### src/rtl/refill_ctrl_pkg.sv
// Shared definitions for the cache-line refill controller.
// Holds the default word/line geometry and the refill FSM state encodings.
package refill_ctrl_pkg;

    localparam int CPU_WORD            = 32;
    localparam int CPU_LINE_WORDS      = 4;
    localparam int CPU_ADDR_W          = 32;
    localparam int CACHE_LINE_WIDTH    = CPU_WORD * CPU_LINE_WORDS;
    localparam int CACHE_LINE_BYTE_LOG = $clog2(CACHE_LINE_WIDTH / 8);

    // Refill FSM encodings, kept as plain constants for legacy compatibility
    localparam logic [2:0] REFILL_IDLE  = 3'd0;
    localparam logic [2:0] REFILL_REQ   = 3'd1;
    localparam logic [2:0] REFILL_RECV  = 3'd2;
    localparam logic [2:0] REFILL_WRITE = 3'd3;
    localparam logic [2:0] REFILL_DONE  = 3'd4;

    // Width of an index over n items, never narrower than one bit
    function automatic int idx_w(input int n);
        return (n > 1) ? $clog2(n) : 1;
    endfunction

endpackage

### src/rtl/refill_line_asm.sv
// Beat counter and line slot register for a refill burst.
// Each accepted beat lands in word slot [cnt]; clr restarts the line at slot 0.
module refill_line_asm
    import refill_ctrl_pkg::*;
#(
    parameter int WORD       = CPU_WORD,
    parameter int LINE_WORDS = CPU_LINE_WORDS,
    parameter int CW         = idx_w(LINE_WORDS)
) (
    input  logic                       clk,
    input  logic                       rst,
    input  logic                       clr,
    input  logic                       ret_valid,
    input  logic [WORD-1:0]            ret_data,
    output logic [CW-1:0]              cnt,
    output logic [WORD*LINE_WORDS-1:0] line
);

    logic [CW-1:0]              r_cnt;
    logic [WORD*LINE_WORDS-1:0] r_line;

    // Slot write and count advance on every beat the controller passes through
    always_ff @(posedge clk) begin
        if (rst || clr) begin
            r_cnt  <= '0;
            r_line <= '0;
        end else if (ret_valid) begin
            r_line[r_cnt*WORD +: WORD] <= ret_data;
            r_cnt                      <= r_cnt + 1'b1;
        end
    end

    assign cnt  = r_cnt;
    assign line = r_line;

endmodule

### src/rtl/refill_ctrl.sv
// Cache-line refill sequencer: burst request, beat collection, one-cycle
// line write into the return buffer, completion pulse.
// Optional feature macro: CRITICAL_WORD_FWD_EN adds fwd_valid/fwd_data, which
// forward the missing word straight from its return beat.
module refill_ctrl
    import refill_ctrl_pkg::*;
#(
    parameter int WORD       = CPU_WORD,
    parameter int LINE_WORDS = CPU_LINE_WORDS,
    parameter int ADDR_W     = CPU_ADDR_W,
    parameter int CW         = idx_w(LINE_WORDS)
) (
    input  logic                       clk,
    input  logic                       rst,
    input  logic                       miss_valid,
    input  logic [ADDR_W-1:0]          miss_addr,
    output logic                       miss_ready,
    output logic                       rd_req,
    output logic [ADDR_W-1:0]          rd_addr,
    input  logic                       rd_rdy,
    input  logic                       ret_valid,
    input  logic                       ret_last,
    input  logic [WORD-1:0]            ret_data,
    output logic                       rb_we,
    output logic [WORD*LINE_WORDS-1:0] rb_line,
    output logic [CW-1:0]              rb_addr,
    output logic                       refill_done,
    output logic                       busy,
`ifdef CRITICAL_WORD_FWD_EN
    output logic                       fwd_valid,
    output logic [WORD-1:0]            fwd_data,
`endif
    output logic                       proto_err
);

    localparam int              WORD_BYTE_LOG = $clog2(WORD / 8);
    localparam int              LINE_BYTES    = WORD * LINE_WORDS / 8;
    localparam logic [ADDR_W-1:0] LINE_MASK   = ~ADDR_W'(LINE_BYTES - 1);
    localparam logic [CW-1:0]   LAST_IDX      = CW'(LINE_WORDS - 1);

    logic [2:0]                 r_state;
    logic [ADDR_W-1:0]          r_addr;
    logic [CW-1:0]              r_off;
    logic                       r_proto_err;
    logic                       w_beat;
    logic                       w_last_beat;
    logic [CW-1:0]              w_cnt;
    logic [WORD*LINE_WORDS-1:0] w_line;

    // Beats only count while receiving; stray beats elsewhere are dropped here
    assign w_beat      = ret_valid && (r_state == REFILL_RECV);
    assign w_last_beat = w_beat && (w_cnt == LAST_IDX);

    refill_line_asm #(
        .WORD       (WORD),
        .LINE_WORDS (LINE_WORDS),
        .CW         (CW)
    ) u_line_asm (
        .clk       (clk),
        .rst       (rst),
        .clr       (r_state == REFILL_IDLE),
        .ret_valid (w_beat),
        .ret_data  (ret_data),
        .cnt       (w_cnt),
        .line      (w_line)
    );

    // Refill sequencing; reset aborts from any state with no write or done pulse
    always_ff @(posedge clk) begin
        if (rst) begin
            r_state <= REFILL_IDLE;
            r_addr  <= '0;
            r_off   <= '0;
        end else begin
            case (r_state)
                REFILL_IDLE: begin
                    if (miss_valid) begin
                        r_state <= REFILL_REQ;
                        r_addr  <= miss_addr;
                        r_off   <= miss_addr[WORD_BYTE_LOG +: CW];
                    end
                end
                REFILL_REQ: begin
                    if (rd_rdy) r_state <= REFILL_RECV;
                end
                REFILL_RECV: begin
                    if (w_last_beat) r_state <= REFILL_WRITE;
                end
                REFILL_WRITE: r_state <= REFILL_DONE;
                REFILL_DONE:  r_state <= REFILL_IDLE;
                default:      r_state <= REFILL_IDLE;
            endcase
        end
    end

    // Sticky flag: ret_last must mark exactly the final beat of the line
    always_ff @(posedge clk) begin
        if (rst) begin
            r_proto_err <= 1'b0;
        end else if (w_beat && (ret_last != (w_cnt == LAST_IDX))) begin
            r_proto_err <= 1'b1;
        end
    end

    // miss_ready is held low while reset is asserted so every output reads 0
    assign miss_ready  = (r_state == REFILL_IDLE) && !rst;
    assign rd_req      = (r_state == REFILL_REQ);
    assign rd_addr     = r_addr & LINE_MASK;
    assign rb_we       = (r_state == REFILL_WRITE);
    assign rb_line     = w_line;
    assign rb_addr     = r_off;
    assign refill_done = (r_state == REFILL_DONE);
    assign busy        = (r_state != REFILL_IDLE);
    assign proto_err   = r_proto_err;

`ifdef CRITICAL_WORD_FWD_EN
    // Forward the critical word combinationally on the beat that carries it
    assign fwd_valid = w_beat && (w_cnt == r_off);
    assign fwd_data  = ret_data;
`endif

endmodule

### config.mk
export PLATFORM = asap7
export DESIGN_NAME = refill_ctrl
export DESIGN_NICKNAME = d
export VERILOG_FILES = /design/src/rtl/refill_ctrl_pkg.sv /design/src/rtl/refill_line_asm.sv /design/src/rtl/refill_ctrl.sv
export SDC_FILE = /design/constraint.sdc
export NUM_CORES = 1
export LEC_CHECK = 0
export ABC_AREA = 1
export BUFFER_PORTS_ARGS = -buffer_cell BUFx2_ASAP7_75t_R
export CAP_MARGIN = 10
export CORE_ASPECT_RATIO = 1.25
export CORE_MARGIN = 2.5
export CORE_UTILIZATION = 45
export CORNER = TC
export DETAILED_ROUTE_END_ITERATION = 10
export MAX_ROUTING_LAYER = M5
export PLACE_DENSITY = 0.76
export RECOVER_POWER = 100
export SKIP_CTS_REPAIR_TIMING = 1
export SLEW_MARGIN = 20
export SYNTH_ARGS = -nofsm -noshare
export SYNTH_HDL_FRONTEND = slang
export SYNTH_SLANG_ARGS = --single-unit
export TNS_END_PERCENT = 5
### constraint.sdc
# times in ps, capacitances in fF
create_clock -name clk -period 225 [get_ports clk]
set_input_delay 45 -clock clk [delete_from_list [all_inputs] [get_ports clk]]
set_output_delay 45 -clock clk [all_outputs]
set_load 1 [all_outputs]
==> results of run 1 <==
## metal layers
| layer | share of wire, % | routed length (µm) | global-route usage, % | vias up |
|---|---|---|---|---|
| M4 | 15 | 455 | 5.764 | 128 |
| M3 | 47 | 1409 | 14.85 | 514 |
| M5 | 4.2 | 125 | 2.184 | 0 |
| M6 | 0 | 0 | - | 0 |
| M2 | 34 | 1013 | 15.07 | 4663 |
| M7 | 0 | 0 | - | - |
| M1 | - | - | - | 3607 |
## metrics by stage
step	utilization [%]	setup slack (ps)	instance area [µm²]
floorplan	-	-20.73	116.0
global placement	54.84	-14.44	137.7
detailed placement	54.84	-17.32	137.7
CTS	57.50	-81.72	144.4
global route	61.81	-75.83	155.2
finish	61.81	-62.90	155.2
## power by group through the flow
| stage | logic [µW] | registers [µW] | clock network (µW) |
|---|---|---|---|
| 2_1_floorplan | 583 | 1040 | 0 |
| 3_3_place_gp | 804 | 1040 | 0 |
| 3_5_place_dp | 809 | 1040 | 0 |
| 4_1_cts | 811 | 1010 | 931 |
| 5_1_grt | 958 | 1010 | 958 |
| 6_report | 915 | 1010 | 923 |
## sequential cells by signal, summed over array words and instances, names as in the netlist
register         count
u_line_asm.cnt       2
r_addr              30
proto_err            1
r_state              3
u_line_asm.line    128
## cells in the mapped netlist, types with 4 or more instances
master,n
AND2x2,4
AO21x1,34
AOI21x1,161
BUFx2,39
BUFx3,16
BUFx6f,23
DFFHQNx1,164
INVx1,201
NAND2x1,5
OAI21x1,126
OR3x1,129
## worst max-delay path, cell delays in order, from the launching register on
cell and delay, ps:
DFFHQNx1 59, BUFx6f 25, BUFx6f 17, NAND3x1 16, INVx1 17, BUFx3 22
## worst max path at each step
stage / start / endpoint / slack (ps) / depth (start not counted)
after floorplan: r_state[2]$_SDFFE_PP0P_ / u_line_asm.line[100]$_SDFFE_PP0P_ / -21 / 7
after global placement: r_state[2]$_SDFFE_PP0P_ / u_line_asm.line[88]$_SDFFE_PP0P_ / -14 / 7
after detailed placement: r_state[2]$_SDFFE_PP0P_ / u_line_asm.line[22]$_SDFFE_PP0P_ / -17 / 7
after CTS: r_state[1]$_SDFFE_PP0P_ / rb_we / -82 / 5
after global routing: r_state[1]$_SDFFE_PP0P_ / rd_req / -76 / 5
final: r_state[1]$_SDFFE_PP0P_ / rd_req / -63 / 5
## layout make-up
class                      instances  share of cell area [%]
timing repair buffer             385                   22.86
clock buffer                      23                   3.626
inverter                         204                   6.707
tie                                4                  0.1127
sequential                       164                   30.82
multi-input combinational        476                   32.76
clock inverter                     8                  0.6669
tap                              130                   2.442
## logic make-up after synthesis
kind of cell	synth area share, %
AOI/OAI and AO/OA	31.63
buffers and inverters	14.95
and+or+nand+nor	11.97
xor gates and xnor gates	0.1384
DFF	41.27
other	0.03775
==> impl_metrics.csv, run 1 <==
group,metric,value,unit
status,status,"finished, violations left",
status,failed_checks,"negative setup slack",
setup_path,worstPathRequired,180,ps
yosys,ys_types,24,
yosys,syn_inst,927,
global_routing,grt_pass1_wl,4.335,mm
min_path,hold_class,"input port to flop",
clock_network,htreeDepth,4,
floorplan,dieArea,443.9,µm²
setup_path,cp-end-kind,"output pin",
final_layout,fin_nets,1322,
setup_path,cp_max_fo,3,
floorplan,initial_core_util,46.14,%
yosys,synth_flop_cell,"DFFHQNx1",
min_path,hold_start,"ret_data[16]",
clock_network,cts_tree,"built",
setup_path,crit_arrival,243,ps
timing,skew,5.829,ps
setup_path,r2r_cells,8,
timing,rsz0062_at_grt,"yes",
drt,drt_iter0_drc,156,
power,p_leak,0.1652,µW
final_layout,final_cell_mix,"191 x BUFx3, 163 x DFFHQNx1, 161 x AOI21x1",
timing,min_period,287.9,ps
drt,vias_per_cell,6.393,
place,hpwl,2.259,mm
power,power_density,18340,nW/µm²
power,switching_share,32.67,%
setup_path,cp-start-kind,"flop",
power,peakVddDrop,7.383,mV
yosys,synth_area_leaders,"DFFHQNx1 41%, AOI21x1 16%, OAI21x1 13%",
clock_network,cts_buffer_depth,2,
drt,wirelength,3.004,mm
yosys,synth_area_per_cell,0.1250,µm²
timing,drv_slew,0,
final_layout,antenna_cells,0,
power,p_int,1917,µW
yosys,syn_area,115.9,µm²
timing,holdWs,3.660,ps
clock_network,cts.sinks,164,
floorplan,coreArea,251.1,µm²
place,gp_routability_congestion,0.6149,
final_layout,nFillCells,1217,
yosys,synth_area_leader_cell,"DFFHQNx1",
drt,drt_first_pass_iters,3,
min_path,holdPathStages,4,
floorplan,ios,238,
yosys,synth_warnings,1,
clock_network,cts-buffers-inserted,17,
final_layout,layoutNonFillerInstCount,1394,
drt,ant_nets,0,
setup_path,reg2reg_to,"u_line_asm.line[33]$_SDFFE_PP0P_",
power,seqPwrFrac,35.4,%
yosys,async_reset_ff_share,0,%
timing,post-route-period-util,128.0,%
drt,wire_per_inst,2.155,µm
final_layout,layout_commonest_cell,"BUFx3",
place,portBuffers,231,
yosys,synth_seq_area_share,41.27,%
timing,slew_headroom,76.68,%
floorplan,rows,65,
timing,finalSetupTns,-3548,ps
power,total_power,2847,µW
timing,finalHoldViolations,0,
setup_path,rrSetupSlack,-34,ps
global_routing,grt_usage,10.03,%
timing,fmax,3.473,GHz
final_layout,multi_input_area,50.86,µm²
yosys,ys_ff_latch,164,
final_layout,drive_above_1_share,41.93,%
clock_network,path_clk_slew,19,ps
final_layout,syn2layout_area_growth,33.96,%
global_routing,grt_max_degree,55,
clock_network,cts_root_buf,"BUFx4",
yosys,synth_top_area_share,41.27,%
setup_path,reg2reg_from,"r_state[2]$_SDFFE_PP0P_",
global_routing,grt_overflow,0,
drt,vias,8912,
power,pwr-share-comb,32.1,%
global_routing,grt_pass1_vias,7909,
place,dp.cells,1288,
floorplan,die_h,22.94,µm
floorplan,die_w,19.35,µm
power,pwr-share-clk,32.4,%
timing,setup_violations,157,
clock_network,clk_latency,85,ps
drt,drc_errors,0,
min_path,hold_end,"u_line_asm.line[48]$_SDFFE_PP0P_",
final_layout,seqCellArea,47.84,µm²
timing,worstMarginPinSlew,74.61,ps
job,cap_violations,0,
setup_path,critPathKind,"flop to output pin",
power,power_switching,930.3,µW
timing,layout_setup_ws,-62.90,ps
(Power assumes the default switching activity.)
==> run 2: changes to the inputs <==
Settings changed: CORE_ASPECT_RATIO 1.25 to unset.
==> run 2 against run 1 <==
  * Highest routed layer unchanged
  * Sequential share of layout area is essentially flat
  * Setup slack gained 1.7 ps
  * Clock skew shrank 0.74 ps
  * Flip-flop and latch count unchanged
  * The flow still finishes with violations (negative setup slack)
  * Largest power group unchanged
  * First-iteration DRC count grew 30%
  * Largest cell class unchanged
  * Routed wire length increased by 0.63%
==> impl_metrics.csv, run 2 (synthesized netlist as in run 1, its figures left out) <==
group,metric,value,unit
status,status,"finished, violations left",
status,failed_checks,"negative setup slack",
place,dp.cells,1270,
timing,min_period,286.2,ps
setup_path,critPathKind,"flop to output pin",
floorplan,initial_core_util,46.29,%
clock_network,clk_latency,85,ps
final_layout,nFillCells,1218,
floorplan,dieArea,442.9,µm²
final_layout,layout_commonest_cell,"BUFx3",
timing,slew_headroom,76.49,%
power,power_density,18290,nW/µm²
power,peakVddDrop,7.992,mV
timing,drv_slew,0,
global_routing,grt_usage,9.955,%
floorplan,ios,238,
drt,vias,9009,
final_layout,multi_input_area,50.83,µm²
timing,holdWs,3.324,ps
setup_path,cp-end-kind,"output pin",
global_routing,grt_pass1_vias,7629,
final_layout,syn2layout_area_growth,34.05,%
drt,drt_first_pass_iters,4,
final_layout,layoutNonFillerInstCount,1385,
setup_path,cp_max_fo,3,
drt,vias_per_cell,6.505,
power,total_power,2841,µW
clock_network,cts_tree,"built",
clock_network,cts_root_buf,"BUFx4",
timing,post-route-period-util,127.2,%
global_routing,grt_max_degree,51,
timing,setup_violations,159,
global_routing,grt_overflow,0,
setup_path,crit_arrival,241,ps
final_layout,largest_reg_flops,128,
drt,wirelength,3.023,mm
final_layout,drive_above_1_share,41.21,%
clock_network,path_clk_slew,17,ps
timing,layout_setup_ws,-61.23,ps
timing,skew,5.094,ps
clock_network,cts-buffers-inserted,17,
job,cap_violations,0,
clock_network,cts_buffer_depth,2,
drt,ant_nets,0,
global_routing,grt_pass1_wl,4.274,mm
final_layout,final_cell_mix,"189 x BUFx3, 164 x DFFHQNx1, 161 x AOI21x1",
timing,worstMarginPinSlew,75.24,ps
final_layout,antenna_cells,0,
place,hpwl,2.216,mm
power,p_leak,0.1655,µW
timing,finalHoldViolations,0,
floorplan,rows,58,
clock_network,htreeDepth,4,
timing,rsz0062_at_grt,"yes",
min_path,hold_class,"input port to flop",
drt,drc_errors,0,
drt,drt_iter0_drc,203,
setup_path,cp-start-kind,"flop",
place,gp_routability_congestion,0.5753,
floorplan,die_h,21.05,µm
drt,wire_per_inst,2.183,µm
final_layout,seqCellArea,47.82,µm²
place,portBuffers,231,
clock_network,cts.sinks,164,
timing,fmax,3.494,GHz
setup_path,worstPathRequired,180,ps
place,dpl_worst_slack,-22.23,ps
floorplan,die_w,21.05,µm
final_layout,fin_nets,1327,
floorplan,coreArea,250.3,µm²
run 2: cell count changes in the layout (fill, tap and decap cells not counted), sizes merged:
cell | before | now
BUF | 408 | 412
CKINVDC | 1 | 2
NAND2 | 8 | 9
INV | 211 | 210
run 2: final cells by class:
class | count | area share (%)
Multi-Input combinational cell | 477 | 32.72
Sequential cell | 164 | 30.79
Timing Repair Buffer | 389 | 23.29
Inverter | 204 | 6.608
Clock buffer | 23 | 3.501
Tap cell | 116 | 2.178
Clock inverter | 8 | 0.7979
Tie cell | 4 | 0.1126
run 2: through the flow:
step / TNS, ps / cell area (µm²) / utilization, %
6_report: -2335 / 155.3 / 62.05
5_1_grt: -4015 / 155.3 / 62.05
4_1_cts: -2726 / 143.7 / 57.39
3_5_place_dp: -2360 / 137.0 / 54.72
3_3_place_gp: -2076 / 137.0 / 54.72
2_1_floorplan: -2732 / 116.0 / -
run 2: worst paths after layout:
| check | startpoint | endpoint | slack (ps) | cells past startpoint |
|---|---|---|---|---|
| worst max-delay path | r_state[1]$_SDFFE_PP0P_ | rb_we | -61 | 4 |
| worst min-delay path | ret_data[0] | u_line_asm.line[64]$_SDFFE_PP0P_ | 3 | 4 |
| worst max register to register | r_state[2]$_SDFFE_PP0P_ | u_line_asm.line[76]$_SDFFE_PP0P_ | -26 | 7 |
| worst min register to register | r_addr[5]$_SDFFE_PP0P_ | r_addr[5]$_SDFFE_PP0P_ | 53 | 1 |
run 2: report_power, final:
| group | switching, µW | total [µW] | internal (µW) |
|---|---|---|---|
| clock | 367 | 902 | 536 |
| combinational | 519 | 929 | 411 |
| sequential | 43.9 | 1010 | 966 |
run 2: per-layer routing:
layer	up-vias	wire length, µm	GRT usage [%]
M1	3618	-	-
M2	4703	1079	16.60
M3	554	1324	13.48
M4	134	466	5.178
M5	0	153	2.486
M6	0	0	-
M7	-	0	-
run 2: worst max-delay path, stage by stage (launching register included):
cell      delay, ps
DFFHQNx1         67
INVx2            21
BUFx6f           20
AND3x1           26
BUFx3            21
==> run 3: changes to the inputs <==
--- a/config.mk
+++ b/config.mk
@@ -13,2 +13,3 @@
 export CORNER = TC
+export CTS_CLUSTER_DIAMETER = 30
 export DETAILED_ROUTE_END_ITERATION = 10
==> constraint.sdc (replaced) <==
# times in ps, capacitances in fF
create_clock -name clk -period 225 [get_ports clk]
set_input_delay 22.5 -clock clk [delete_from_list [all_inputs] [get_ports clk]]
set_output_delay 22.5 -clock clk [all_outputs]
set_load 1 [all_outputs]
==> run 3 against run 2 <==
  * The flow still finishes with violations (negative setup slack)
  * First-iteration DRC count shrank 14%
  * Total power shrank 3.9%
  * Hold slack lost 0.78 ps
  * Flip-flop and latch count is the same
  * Sequential power is essentially flat
  * Maximum frequency grew 9.6%
  * Global-route usage grew 0.14 points
  * Register-to-register slack lost 7 ps
  * Critical path depth grew 1
  * Non-clock buffer count grew 87
  * Largest cell class unchanged
  * Highest routed layer unchanged
==> impl_metrics.csv, run 3 (synthesized netlist as in run 1, its figures left out) <==
group,metric,value,unit
setup_path,r2r_cells,7,
global_routing,grt_max_degree,36,
timing,worstMarginPinSlew,78.61,ps
place,portBuffers,231,
setup_path,cp_common_cell,"BUFx3",
setup_path,cp_max_fo,2,
min_path,hold_end,"u_line_asm.line[93]$_SDFFE_PP0P_",
timing,fmax,3.830,GHz
power,power_density,17380,nW/µm²
setup_path,reg2reg_to,"u_line_asm.line[45]$_SDFFE_PP0P_",
clock_network,cts_tree,"built",
final_layout,largest_reg_flops,128,
setup_path,cp_cell_sequence,"BUFx3 -> INVx3 -> NAND3x1 -> INVx1 -> BUFx3",
floorplan,die_w,21.05,µm
floorplan,die_h,21.05,µm
setup_path,cp-end-kind,"output pin",
final_layout,fin_nets,1413,
final_layout,layoutNonFillerInstCount,1472,
drt,vias,9569,
drt,drc_errors,0,
place,dp.cells,1273,
drt,wirelength,3.226,mm
final_layout,drive_above_1_share,39.09,%
global_routing,grt_usage,10.09,%
place,hpwl,2.251,mm
setup_path,rrSetupSlack,-32,ps
min_path,holdPathStages,5,
setup_path,cpMaxStageDelayCell,"DFFHQNx1",
timing,setup_violations,163,
job,cap_violations,0,
min_path,hold_class,"input port to flop",
clock_network,cts_buffer_depth,2,
timing,drv_slew,0,
timing,rsz0062_at_grt,"yes",
global_routing,grt_pass1_wl,4.380,mm
setup_path,crit_arrival,239,ps
status,status,"finished, violations left",
clock_network,cts-buffers-inserted,17,
timing,finalHoldViolations,0,
floorplan,initial_core_util,46.29,%
clock_network,cts_root_buf,"BUFx4",
drt,vias_per_cell,6.501,
timing,slew_headroom,75.44,%
min_path,hold_start,"ret_data[29]",
floorplan,coreArea,250.3,µm²
setup_path,cp-start-kind,"flop",
power,p_leak,0.1547,µW
clock_network,clk_latency,86,ps
setup_path,critPathKind,"flop to output pin",
final_layout,antenna_cells,0,
global_routing,grt_pass1_vias,8017,
status,failed_checks,"negative setup slack",
place,gp_routability_congestion,0.5755,
floorplan,ios,238,
drt,wire_per_inst,2.192,µm
drt,drt_iter0_drc,175,
final_layout,final_cell_mix,"388 x BUFx2, 198 x INVx1, 164 x DFFHQNx1",
final_layout,layout_commonest_cell,"BUFx2",
setup_path,reg2reg_from,"r_state[1]$_SDFFE_PP0P_",
timing,post-route-period-util,116.0,%
timing,layout_setup_ws,-36.09,ps
clock_network,cts.sinks,164,
setup_path,max_stage_delay,64,ps
timing,skew,6.802,ps
final_layout,syn2layout_area_growth,35.51,%
power,peakVddDrop,6.132,mV
floorplan,dieArea,442.9,µm²
setup_path,cp_top_family,"buffers and inverters",
setup_path,worstPathRequired,203,ps
clock_network,path_clk_slew,18,ps
setup_path,path_buf_inv,4,
floorplan,rows,58,
timing,holdWs,2.541,ps
timing,min_period,261.1,ps
drt,drt_first_pass_iters,4,
global_routing,grt_overflow,0,
clock_network,htreeDepth,4,
drt,ant_nets,0,
==> run 3: cell count changes in the layout (fill, tap and decap cells not counted), moves of 4 or more <==
cell and delta:
BUFx12f +6, BUFx2 +237, BUFx3 -135, BUFx6f -13, INVx1 +83, INVx2 -83
INVx5 +4
==> run 3: routing by layer <==
metal,vias to the layer above,wire length (µm),part of all wire (%),track usage (%)
M3,588,1495,46,14.01
M6,0,0,0,-
M5,0,151,4.7,2.486
M7,-,0,0,-
M2,5058,1113,35,16.11
M1,3790,-,-,-
M4,133,465,14,5.638
==> run 3: cell type report <==
| cell class | count | area, µm² |
|---|---|---|
| tie cells | 4 | 0.1750 |
| clock buffers | 21 | 4.389 |
| repair buffers | 476 | 39.37 |
| fillers | 1233 | 93.30 |
| inverters | 204 | 9.083 |
| clock inverters | 11 | 1.881 |
| flip-flops and latches | 164 | 47.82 |
| well taps | 116 | 3.383 |
| multi-input cells | 476 | 50.91 |
==> run 3: through the flow <==
stage | setup WS (ps) | power (µW) | TNS [ps] | utilization (%) | instance area (µm²)
4_1_cts | -49.81 | 2612 | -2553 | 57.08 | 142.9
3_3_place_gp | -19.20 | 1807 | -1843 | 54.57 | 136.6
2_1_floorplan | -20.73 | 1619 | -2732 | - | 116.0
3_5_place_dp | -21.84 | 1810 | -2127 | 54.57 | 136.6
5_1_grt | -46.89 | 2807 | -4878 | 62.73 | 157.0
6_report | -36.09 | 2729 | -3180 | 62.73 | 157.0
==> run 3: worst max-delay path by stage <==
| stage | start | endpoint | depth (start not counted) |
|---|---|---|---|
| 2_1_floorplan | r_state[2]$_SDFFE_PP0P_ | u_line_asm.line[100]$_SDFFE_PP0P_ | 7 |
| 3_3_place_gp | r_state[2]$_SDFFE_PP0P_ | u_line_asm.line[122]$_SDFFE_PP0P_ | 7 |
| 3_5_place_dp | r_state[2]$_SDFFE_PP0P_ | u_line_asm.line[122]$_SDFFE_PP0P_ | 7 |
| 4_1_cts | r_state[1]$_SDFFE_PP0P_ | rb_we | 4 |
| 5_1_grt | r_state[0]$_SDFFE_PP0P_ | rd_req | 5 |
| 6_report | r_state[0]$_SDFFE_PP0P_ | rd_req | 5 |
==> run 3: tightest hold or removal path, cell delays in order <==
cell     delay (ps)
BUFx2            15
BUFx2            17
INVx1            15
OR3x1            21
AOI21x1           9
==> run 3: where the power goes <==
part           internal, µW  leakage (µW)  switching [µW]
combinational           373         0.110             528
clock                   442       0.00821             379
sequential              965        0.0361            43.0
total                  1780         0.155             950
